[src/rtl/if_stage_ctrl.sv]
// Fetch stage controller: owns the PC, the IF/ID pipeline register and a
// BOOT/RUN/SQUASH redirect FSM driven by the hazard unit's stall/flush commands.
module if_stage_ctrl #(
    parameter int unsigned              DATA_WIDTH = 16,
    parameter int unsigned              ADDR_WIDTH = 16,
    parameter int unsigned              PC_INC     = 1,
    parameter logic [ADDR_WIDTH-1:0]    RESET_PC   = '0,
    parameter logic [DATA_WIDTH-1:0]    NOP_INSTR  = '0
) (
    input  logic                  clk,
    input  logic                  rst,
    input  logic                  pcstall,
    input  logic                  IF_IDstall,
    input  logic                  flushIF_ID,
    input  logic                  PCSrc,
    input  logic [ADDR_WIDTH-1:0] branch_target,
    input  logic                  jump,
    input  logic [ADDR_WIDTH-1:0] jump_target,
    output logic                  imem_en,
    output logic [ADDR_WIDTH-1:0] imem_addr,
    input  logic [DATA_WIDTH-1:0] imem_rdata,
    output logic [ADDR_WIDTH-1:0] pcF,
    output logic [DATA_WIDTH-1:0] instrD,
    output logic [ADDR_WIDTH-1:0] pcplus1D,
    output logic                  validD,
    output logic                  squashing,
    output logic [15:0]           squash_cnt
);

    localparam logic [1:0] ST_BOOT   = 2'd0;
    localparam logic [1:0] ST_RUN    = 2'd1;
    localparam logic [1:0] ST_SQUASH = 2'd2;

    logic [1:0]            state_q, state_d;
    logic [ADDR_WIDTH-1:0] pc_q, pc_d;
    logic [ADDR_WIDTH-1:0] pc_inc;
    logic [DATA_WIDTH-1:0] instr_q, instr_d;
    logic [ADDR_WIDTH-1:0] pcp1_q, pcp1_d;
    logic                  valid_q, valid_d;
    logic [15:0]           cnt_q, cnt_d;
    logic                  jump_stalled;
    logic                  flush_req;

    assign pc_inc       = pc_q + ADDR_WIDTH'(PC_INC);
    assign jump_stalled = jump && pcstall;
    // A stalled jump must survive a flush so it can be re-presented later.
    assign flush_req    = PCSrc || (flushIF_ID && !jump_stalled);

    always_comb begin
        state_d = state_q;
        case (state_q)
            ST_BOOT:   state_d = ST_RUN;
            ST_RUN:    if (PCSrc) state_d = ST_SQUASH;
            ST_SQUASH: if (!pcstall && !PCSrc) state_d = ST_RUN;
            default:   state_d = ST_BOOT;
        endcase
    end

    // PC is frozen during BOOT; redirects only take effect once fetching.
    always_comb begin
        pc_d = pc_q;
        if (state_q != ST_BOOT) begin
            if (PCSrc)
                pc_d = branch_target;
            else if (jump && !pcstall)
                pc_d = jump_target;
            else if (!pcstall)
                pc_d = pc_inc;
        end
    end

    // In SQUASH, pcF already points at the redirect target, so an unstalled
    // fetch there is the target instruction and loads as a real one.
    always_comb begin
        instr_d = instr_q;
        pcp1_d  = pcp1_q;
        valid_d = valid_q;
        if (flush_req) begin
            instr_d = NOP_INSTR;
            pcp1_d  = pc_inc;
            valid_d = 1'b0;
        end else if (IF_IDstall || pcstall) begin
            instr_d = instr_q;
            pcp1_d  = pcp1_q;
            valid_d = valid_q;
        end else if (state_q == ST_BOOT) begin
            instr_d = NOP_INSTR;
            pcp1_d  = pc_inc;
            valid_d = 1'b0;
        end else begin
            instr_d = imem_rdata;
            pcp1_d  = pc_inc;
            valid_d = 1'b1;
        end
    end

    always_comb begin
        cnt_d = cnt_q;
        if (state_q == ST_SQUASH && cnt_q != '1)
            cnt_d = cnt_q + 16'd1;
    end

    always_ff @(posedge clk) begin
        if (rst) begin
            state_q <= ST_BOOT;
            pc_q    <= RESET_PC;
            instr_q <= NOP_INSTR;
            pcp1_q  <= '0;
            valid_q <= 1'b0;
            cnt_q   <= '0;
        end else begin
            state_q <= state_d;
            pc_q    <= pc_d;
            instr_q <= instr_d;
            pcp1_q  <= pcp1_d;
            valid_q <= valid_d;
            cnt_q   <= cnt_d;
        end
    end

    assign imem_en    = (state_q != ST_BOOT);
    assign imem_addr  = pc_q;
    assign pcF        = pc_q;
    assign instrD     = instr_q;
    assign pcplus1D   = pcp1_q;
    assign validD     = valid_q;
    assign squashing  = (state_q == ST_SQUASH);
    assign squash_cnt = cnt_q;

endmodule

[config.mk]
export PLATFORM = asap7
export DESIGN_NAME = if_stage_ctrl
export DESIGN_NICKNAME = d
export VERILOG_FILES = /design/src/rtl/if_stage_ctrl.sv
export SDC_FILE = /design/constraint.sdc
export NUM_CORES = 1
export LEC_CHECK = 0
export BUFFER_PORTS_ARGS = -buffer_cell BUFx2_ASAP7_75t_R
export CAP_MARGIN = 20
export CORE_MARGIN = 1
export CORE_UTILIZATION = 40
export CORNER = BC
export DETAILED_ROUTE_END_ITERATION = 8
export GPL_TIMING_DRIVEN = 0
export PLACE_DENSITY = 0.66
export SLEW_MARGIN = 20
export SYNTH_ARGS = -nofsm -noshare
export SYNTH_HDL_FRONTEND = slang
export SYNTH_SLANG_ARGS = --single-unit
export TNS_END_PERCENT = 1
[constraint.sdc]
# times in ps, capacitances in fF
create_clock -name clk -period 590 [get_ports clk]
set_input_delay 118 -clock clk [delete_from_list [all_inputs] [get_ports clk]]
set_output_delay 118 -clock clk [all_outputs]
set_load 5 [all_outputs]
==> results.json, run 1 <==
{
  "synth-main-ff-cell": "DFFHQNx1",
  "skew_ps": 2.820,
  "power_leakage_nw": 43.96,
  "drt_iter0_markers": 83,
  "clkLatencyLatePin_ps": 47,
  "yosys_register_bits": 67,
  "drc_errors": 0,
  "routed_wl_um": 1380,
  "worstRegToRegCells": 5,
  "power.internal_w": 0.0003048,
  "fin_setup_tns_ps": 0,
  "min-delay-start": "squash_cnt[15]$_SDFFE_PP0P_",
  "crit_required_ps": 472,
  "setup_violations": 0,
  "core_um2": 135.4,
  "finalCritPeriodShare_pct": 49.19,
  "reg2reg_slack_ps": 374,
  "final_cell_count_no_fill": 695,
  "synth_fa_ha_area_share_pct": 0,
  "p_sw_w": 0.0001369,
  "rsz0062_at_grt": "false",
  "async_flop_share_pct": 0,
  "yosysWarnings": 1,
  "fillers": 764,
  "synth-seq-area-share_pct": 35.71,
  "grt_pass1_vias": 4349,
  "reg2reg_from": "imem_addr[1]$_SDFFE_PP0P_",
  "fin_nets": 659,
  "hold_violations": 0,
  "cts_made_buffers": 9,
  "outcome": "finished, final reports clean",
  "synth_area_per_cell_um2": 0.1194,
  "syn_area_um2": 54.70,
  "globalplace.congestion": 0.5571,
  "timing.rr.end": "imem_addr[12]$_SDFFE_PP0P_",
  "max-slew-margin-rel_pct": 83.52,
  "grt_usage_pct": 8.929,
  "pwr-share-clk_pct": 31.8,
  "crit_fanout": 7,
  "dp_cells": 679,
  "power_density_mw_per_mm2": 6403,
  "yosys.area_share.simple_pct": 24.79,
  "initial_core_util_pct": 40.40,
  "drive_gt1_share_pct": 51.40,
  "cp-start-kind": "flop",
  "fp-row-count": 43,
  "cts_hold_buf": 0,
  "endpoint_kind": "primary output",
  "synth-xor-area-share_pct": 4.744,
  "slew_violations": 0,
  "clock_path_buffers": 2,
  "die_w_um": 13.69,
  "clock.fmax_mhz": 3446,
  "min_path_type": "reg2reg",
  "area_growth_pct": 26.12,
  "cts_tree": "built",
  "cts_setup_buffers": 0,
  "cts_resized": 0,
  "place_area_um2": 67.05,
  "overflow": 0,
  "dp.final_hpwl_um": 1090,
  "synthDistinctLibCells": 34,
  "grt_pass1_wl_um": 2149,
  "synth_compound_area_share_pct": 22.71,
  "hold_depth": 1,
  "syn-num-nets": 513,
  "critPathArrivalTime_ps": 172,
  "viasPerCell": 6.535,
  "ir_drop_v": 0.001717,
  "numPortBuffers": 135,
  "via_count": 4542,
  "pin_count": 138,
  "postSynthCellCount": 458,
  "diodes": 0,
  "die_area_um2": 187.5,
  "htree_levels": 3,
  "final_area_um2": 68.99,
  "firstDrtPassIters": 4,
  "holdPathEnd": "squash_cnt[15]$_SDFFE_PP0P_",
  "grt_max_degree": 13,
  "ant_nets": 0,
  "die_h_um": 13.69,
  "period_minus_slack_ps": 290.2,
  "cts_root_buf": "BUFx4",
  "p_seq_share_pct": 42.6,
  "wl_per_cell_um": 1.986,
  "whs_ps": 41.20,
  "cts_sinks": 67,
  "switching_share_pct": 30.99,
  "worstSetupPathType": "reg2out",
  "pwr-share-comb_pct": 25.6,
  "maxCapViolCount": 0,
  "clk_pin_slew_ps": 17,
  "worstMarginPinSlew_ps": 52.74,
  "synth_comb_area_leader": "simple AND/OR/NAND/NOR gates"
}
-- registers in the layout (all words and copies together), names as in the netlist --
name and flops:
imem_addr 16, instrD 16, pcplus1D 16, squash_cnt 16, state_q 2, validD 1
-- cells in the final DEF, fill, tap and decap left out, drive strengths merged, types with 13 or more instances in the layout --
cell type / instances
BUF: 188
INV: 83
DFFHQN: 67
AND2: 45
OR3: 28
OA21: 27
AO21: 19
AO22: 18
AND3: 17
XNOR2: 15
OA211: 14
OR4: 14
OR2: 13
-- power by group through the flow --
stage / clock network, W / registers, W / logic, W
final: 0.000141 / 0.000188 / 0.000113
after detailed placement: 0 / 0.000195 / 0.000113
after CTS: 0.000142 / 0.000188 / 0.000113
after floorplan: 0 / 0.000194 / 0.0000837
after global placement: 0 / 0.000195 / 0.000112
after global routing: 0.000148 / 0.000189 / 0.000117
-- through the flow --
| step | util (%) | setup WS [ps] | total power (W) |
|---|---|---|---|
| floorplan | - | 314.9 | 0.0002774 |
| global placement | 49.52 | 294.0 | 0.0003069 |
| detailed placement | 49.52 | 292.6 | 0.0003075 |
| CTS | 50.95 | 298.9 | 0.0004435 |
| global route | 50.95 | 290.9 | 0.0004535 |
| finish | 50.95 | 299.8 | 0.0004417 |
-- critical path, stage by stage (launching register included) --
cell	delay, ps
DFFHQNx1	52
AND2x2	29
INVx1	19
BUFx2	24
-- layout make-up --
type	count	area, um2	area share, %
Clock inverter	4	0.3499	0.5072
Timing Repair Buffer	135	9.842	14.26
Sequential cell	67	19.54	28.32
Clock buffer	12	1.589	2.303
Tap cell	86	2.508	3.635
Buffer	41	3.135	4.544
Multi-Input combinational cell	271	28.58	41.42
Inverter	79	3.455	5.008
-- synthesized netlist by cell type, types with 2 or more instances --
master,instances,area [um2]
OA211x2,14,1.633
XNOR2x2,13,2.085
AO221x1,4,0.5832
OR4x1,8,0.8165
AND4x1,3,0.3062
OR5x1,5,0.5832
OR3x1,28,2.449
NAND2x1,9,0.7873
INVx1,79,3.455
AO21x1,19,1.662
OAI21x1,11,1.283
BUFx2,39,2.843
OA21x2,27,2.756
AND2x2,44,3.849
AND3x1,17,1.487
DFFHQNx1,67,19.54
AO22x1,18,2.362
OR2x4,2,0.2333
OR4x2,6,0.6998
XNOR2x1,2,0.3499
AOI21x1,8,0.9331
NOR2x1,11,0.9623
BUFx6f,2,0.2916
OR2x2,11,0.9623
AOI211x1,2,0.3499
-- routing by layer --
layer | vias up | track usage (%) | routed length (um)
M7 | - | 0 | 0
M6 | 0 | 0 | 0
M5 | 0 | 3.715 | 69
M4 | 87 | 3.538 | 130
M3 | 281 | 16.88 | 625
M2 | 2371 | 19.70 | 554
M1 | 1803 | - | -
-- kinds of logic (layout without fill, tap and decap cells) --
group,after synthesis,count (layout)
buffers and inverters,120,271
DFF,67,67
xor gates and xnor gates,16,16
and+or+nand+nor,147,147
AOI/OAI and AO/OA,108,108
-- how the worst max path moves through the flow --
stage,cells past startpoint,from,slack [ps],endpoint
floorplan,7,pcstall,315,imem_addr[15]$_SDFFE_PP0P_
global placement,7,pcstall,294,imem_addr[15]$_SDFFE_PP0P_
detailed placement,7,pcstall,293,imem_addr[15]$_SDFFE_PP0P_
CTS,3,state_q[1]$_SDFFE_PP0P_,299,imem_en
global route,3,state_q[1]$_SDFFE_PP0P_,291,imem_en
finish,3,state_q[1]$_SDFFE_PP0P_,300,imem_en
(Power assumes the default switching activity.)
==> run 2: changes to the inputs <==
- PLACE_DENSITY: 0.66 -> 0.68
- clock period: 590 -> 240 ps (I/O delays scaled with it)
==> run 2 against run 1 <==
Non-clock buffer count stayed put. Clock power is 140% higher. Routed wire length is 1.7% lower.
==> results.json, run 2 (synthesis results as in run 1) <==
{
  "fillers": 718,
  "maxCapViolCount": 0,
  "final_area_um2": 68.93,
  "cp-start-kind": "flop",
  "dp.final_hpwl_um": 1074,
  "numPortBuffers": 135,
  "cts_sinks": 67,
  "power_density_mw_per_mm2": 15710,
  "htree_levels": 3,
  "max-slew-margin-rel_pct": 83.52,
  "crit_fanout": 7,
  "fin_nets": 659,
  "cts_setup_buffers": 0,
  "cts_made_buffers": 9,
  "worstRegToRegCells": 7,
  "grt_pass1_wl_um": 2086,
  "cts_root_buf": "BUFx4",
  "viasPerCell": 6.556,
  "endpoint_kind": "primary output",
  "register_area_um2": 19.54,
  "post-place-ws_ps": 15.92,
  "worstMarginPinSlew_ps": 52.73,
  "ant_nets": 0,
  "path_cells": "AND2x2, INVx1, BUFx2",
  "clock_path_buffers": 2,
  "holdPathEnd": "squash_cnt[7]$_SDFFE_PP0P_",
  "fp-row-count": 43,
  "min_path_type": "in2reg",
  "cp_top_family": "flip-flops",
  "multi_input_area_um2": 28.58,
  "whs_ps": 22.55,
  "fin_setup_tns_ps": 0,
  "clock.fmax_mhz": 4499,
  "cp.buffers_inverters": 2,
  "min-delay-start": "rst",
  "final_common_cell": "BUFx2",
  "cts_resized": 0,
  "ir_drop_v": 0.004623,
  "setup_violations": 0,
  "hold_violations": 0,
  "die_h_um": 13.69,
  "drt_iter0_markers": 84,
  "power_leakage_nw": 43.94,
  "final_cell_mix": "BUFx2 (175), INVx1 (79), DFFHQNx1 (67), AND2x2 (44), OR3x1 (28)",
  "area_growth_pct": 26.01,
  "via_count": 4550,
  "period_minus_slack_ps": 222.3,
  "clkLatencyLatePin_ps": 46,
  "cts_tree": "built",
  "initial_core_util_pct": 40.40,
  "pin_count": 138,
  "die_w_um": 13.69,
  "critPathArrivalTime_ps": 174,
  "clk_pin_slew_ps": 16,
  "grt_max_degree": 12,
  "overflow": 0,
  "drc_errors": 0,
  "reg2reg_from": "state_q[1]$_SDFFE_PP0P_",
  "outcome": "finished, final reports clean",
  "slowest_delay_ps": 54,
  "core_um2": 135.4,
  "grt_pass1_vias": 4302,
  "slew_violations": 0,
  "grt_usage_pct": 8.749,
  "cts_hold_buf": 0,
  "rsz0062_at_grt": "false",
  "diodes": 0,
  "reg2reg_slack_ps": 24,
  "die_area_um2": 187.5,
  "finalCritPeriodShare_pct": 92.61,
  "drive_gt1_share_pct": 51.32,
  "timing.rr.end": "imem_addr[14]$_SDFFE_PP0P_",
  "worst-path-stages": 3,
  "worstSetupPathType": "reg2out",
  "hold_depth": 3,
  "postLayoutCoreUtil_pct": 50.90,
  "finalWorstSetupSlack_ps": 17.73,
  "cpMaxStageDelayCell": "DFFHQNx1",
  "firstDrtPassIters": 4,
  "wl_per_cell_um": 1.955,
  "globalplace.congestion": 0.5690,
  "skew_ps": 2.648,
  "place_area_um2": 67.05,
  "crit_required_ps": 192,
  "routed_wl_um": 1357
}
==> run 2: changes by cell type in the layout (fill, tap and decap cells not counted) <==
cell,previous run,this run
BUFx4f,2,0
INVx5,2,0
BUFx12,0,1
BUFx2,174,175
INVx3,2,3
==> run 2: metal layers <==
metal | routed length [um] | part of all wire [%] | GRT usage, % | vias to the layer above
M1 | - | - | - | 1801
M2 | 550 | 41 | 19.70 | 2382
M3 | 592 | 44 | 15.80 | 280
M4 | 131 | 9.7 | 3.184 | 87
M5 | 82 | 6.0 | 4.475 | 0
M6 | 0 | 0 | 0 | 0
M7 | 0 | 0 | 0 | -
==> run 2: cell type report <==
cell class / instances / share of cell area, %
multi-input combinational: 271 / 41.46
sequential: 67 / 28.34
timing repair buffer: 135 / 14.28
inverter: 79 / 5.013
buffer: 41 / 4.547
tap: 86 / 3.638
clock buffer: 12 / 2.411
clock inverter: 3 / 0.3173
==> run 2: per-stage QoR <==
step | power (W) | instances
detailed placement | 0.0007554 | 679
CTS | 0.001088 | 694
global placement | 0.0007544 | 679
finish | 0.001083 | 694
floorplan | 0.0006820 | 458
global route | 0.001112 | 694
==> run 2: power by group <==
group / switching, W / internal (W)
combinational: 0.000151 / 0.000127
sequential: 0.0000156 / 0.000448
clock: 0.000158 / 0.000184
==> run 2: worst max-delay path by stage <==
| stage | from | end | slack, ps |
|---|---|---|---|
| floorplan | state_q[1]$_SDFFE_PP0P_ | imem_addr[9]$_SDFFE_PP0P_ | 31 |
| global placement | pcstall | imem_addr[15]$_SDFFE_PP0P_ | 16 |
| detailed placement | pcstall | imem_addr[15]$_SDFFE_PP0P_ | 16 |
| CTS | state_q[1]$_SDFFE_PP0P_ | imem_en | 19 |
| global route | state_q[1]$_SDFFE_PP0P_ | imem_en | 14 |
| finish | state_q[1]$_SDFFE_PP0P_ | imem_en | 18 |
==> run 2: worst min-delay path: cells and delay by family <==
kind / cells / cell delay, ps
simple gates: 1 / 12
buf+inv: 2 / 20
==> run 3: changes to the inputs <==
- ABC_CLOCK_PERIOD_IN_PS: not set -> 240
- CORE_ASPECT_RATIO: not set -> 0.7
==> run 3 against run 2 <==
Via count increased by 1.3%. Final area decreased by 0.68%. Fmax decreased by 0.86%. Sequential power about the same. Largest power group unchanged. Cell count decreased by 2.3%. Critical endpoint unchanged. Utilization increased by 1.1 points.
==> results.json, run 3 (synthesis results as in run 1) <==
{
  "routed_wl_um": 1418,
  "crit_required_ps": 192,
  "die_h_um": 11.78,
  "finalCritPeriodShare_pct": 93.42,
  "crit_fanout": 7,
  "clock.fmax_mhz": 4460,
  "fillers": 739,
  "pin_count": 138,
  "maxCapViolCount": 0,
  "max-slew-margin-rel_pct": 82.73,
  "viasPerCell": 6.799,
  "ant_nets": 0,
  "ir_drop_v": 0.004584,
  "worstMarginPinSlew_ps": 55.26,
  "final_common_cell": "BUFx2",
  "grt_pass1_wl_um": 2172,
  "grt_usage_pct": 9.066,
  "cts_hold_buf": 0,
  "hold_violations": 0,
  "overflow": 0,
  "setup_violations": 0,
  "clkLatencyLatePin_ps": 47,
  "endpoint": "imem_en",
  "fin_setup_tns_ps": 0,
  "reg2reg_slack_ps": 22,
  "slew_violations": 0,
  "period_minus_slack_ps": 224.2,
  "fin_nets": 659,
  "cts_sinks": 67,
  "wl_m3_um": 570,
  "wl_per_cell_um": 2.091,
  "route.m4.wl_um": 167,
  "grt_max_degree": 11,
  "timing.rr.end": "imem_addr[14]$_SDFFE_PP0P_",
  "critPathArrivalTime_ps": 176,
  "globalplace.congestion": 0.5724,
  "cts_root_buf": "BUFx4",
  "die_area_um2": 188.3,
  "cts_tree": "built",
  "power_density_mw_per_mm2": 15820,
  "area_growth_pct": 25.16,
  "drt_iter0_markers": 108,
  "power_leakage_nw": 43.93,
  "cts_resized": 0,
  "min_path_type": "in2reg",
  "whs_ps": 21.53,
  "rsz0062_at_grt": "false",
  "htree_levels": 3,
  "initial_core_util_pct": 41.55,
  "drc_errors": 0,
  "crit_start": "state_q[1]$_SDFFE_PP0P_",
  "outcome": "finished, final reports clean",
  "wl_m2_um": 590,
  "diodes": 0,
  "cp-start-kind": "flop",
  "reg2reg_from": "state_q[1]$_SDFFE_PP0P_",
  "cts_made_buffers": 9,
  "final_cell_mix": "BUFx2 (176), INVx1 (79), DFFHQNx1 (67), AND2x2 (44), OR3x1 (28)",
  "clk_pin_slew_ps": 17,
  "core_um2": 131.7,
  "firstDrtPassIters": 4,
  "dp.final_hpwl_um": 1155,
  "worstSetupPathType": "reg2out",
  "skew_ps": 3.273,
  "numPortBuffers": 135,
  "via_count": 4610,
  "worstRegToRegCells": 7,
  "drive_gt1_share_pct": 51.32,
  "fp-row-count": 35,
  "die_w_um": 15.98,
  "endpoint_kind": "primary output",
  "hold_depth": 3,
  "grt_pass1_vias": 4376,
  "clock_path_buffers": 2,
  "cts_setup_buffers": 0
}
[run 3: cell types whose count changed in the layout (fill, tap and decap cells not counted), sizes merged]
cell and delta:
BUF +3, INV -3
[run 3: layout make-up]
cell class | instances | area [um2] | share of cell area (%)
clock buffers | 15 | 1.881 | 2.747
plain buffers | 41 | 3.135 | 4.578
multi-input cells | 271 | 28.58 | 41.74
flip-flops and latches | 67 | 19.54 | 28.53
well taps | 70 | 2.041 | 2.981
inverters | 79 | 3.455 | 5.047
repair buffers | 135 | 9.842 | 14.37
[run 3: per-layer routing]
layer	part of all wire (%)	global-route usage [%]	vias to the layer above
M7	0	0	-
M6	0	0	0
M5	6.3	3.674	2
M4	12	3.312	100
M3	40	15.61	372
M2	42	22.04	2335
M1	-	-	1801
[run 3: critical path: stages (launching register included)]
cell and delay [ps]:
DFFHQNx1 54, AND2x2 31, INVx1 20, BUFx2 25
[run 3: stage by stage]
step | instance area, um2 | setup WS [ps] | instances | utilization (%) | power, W
6_report | 68.47 | 15.80 | 678 | 52.00 | 0.001083
3_3_place_gp | 66.59 | 18.48 | 663 | 50.58 | 0.0007552
3_5_place_dp | 66.59 | 15.83 | 663 | 50.58 | 0.0007570
4_1_cts | 68.47 | 15.68 | 678 | 52.00 | 0.001086
2_1_floorplan | 54.70 | 31.48 | 458 | - | 0.0006820
5_1_grt | 68.47 | 9.750 | 678 | 52.00 | 0.001111
[run 3: where the power goes]
group	leakage, nW	switching [W]	total (W)	internal [W]
Combinational	31.4	0.000152	0.000279	0.000127
Clock	1.54	0.000147	0.000341	0.000193
Sequential	11.0	0.0000153	0.000463	0.000448
[run 3: worst min path at each step]
stage	end	start
finish	squash_cnt[7]$_SDFFE_PP0P_	rst
global route	squash_cnt[7]$_SDFFE_PP0P_	rst
CTS	squash_cnt[7]$_SDFFE_PP0P_	rst
detailed placement	squash_cnt[15]$_SDFFE_PP0P_	squash_cnt[15]$_SDFFE_PP0P_
global placement	squash_cnt[15]$_SDFFE_PP0P_	squash_cnt[15]$_SDFFE_PP0P_
floorplan	squash_cnt[15]$_SDFFE_PP0P_	squash_cnt[15]$_SDFFE_PP0P_
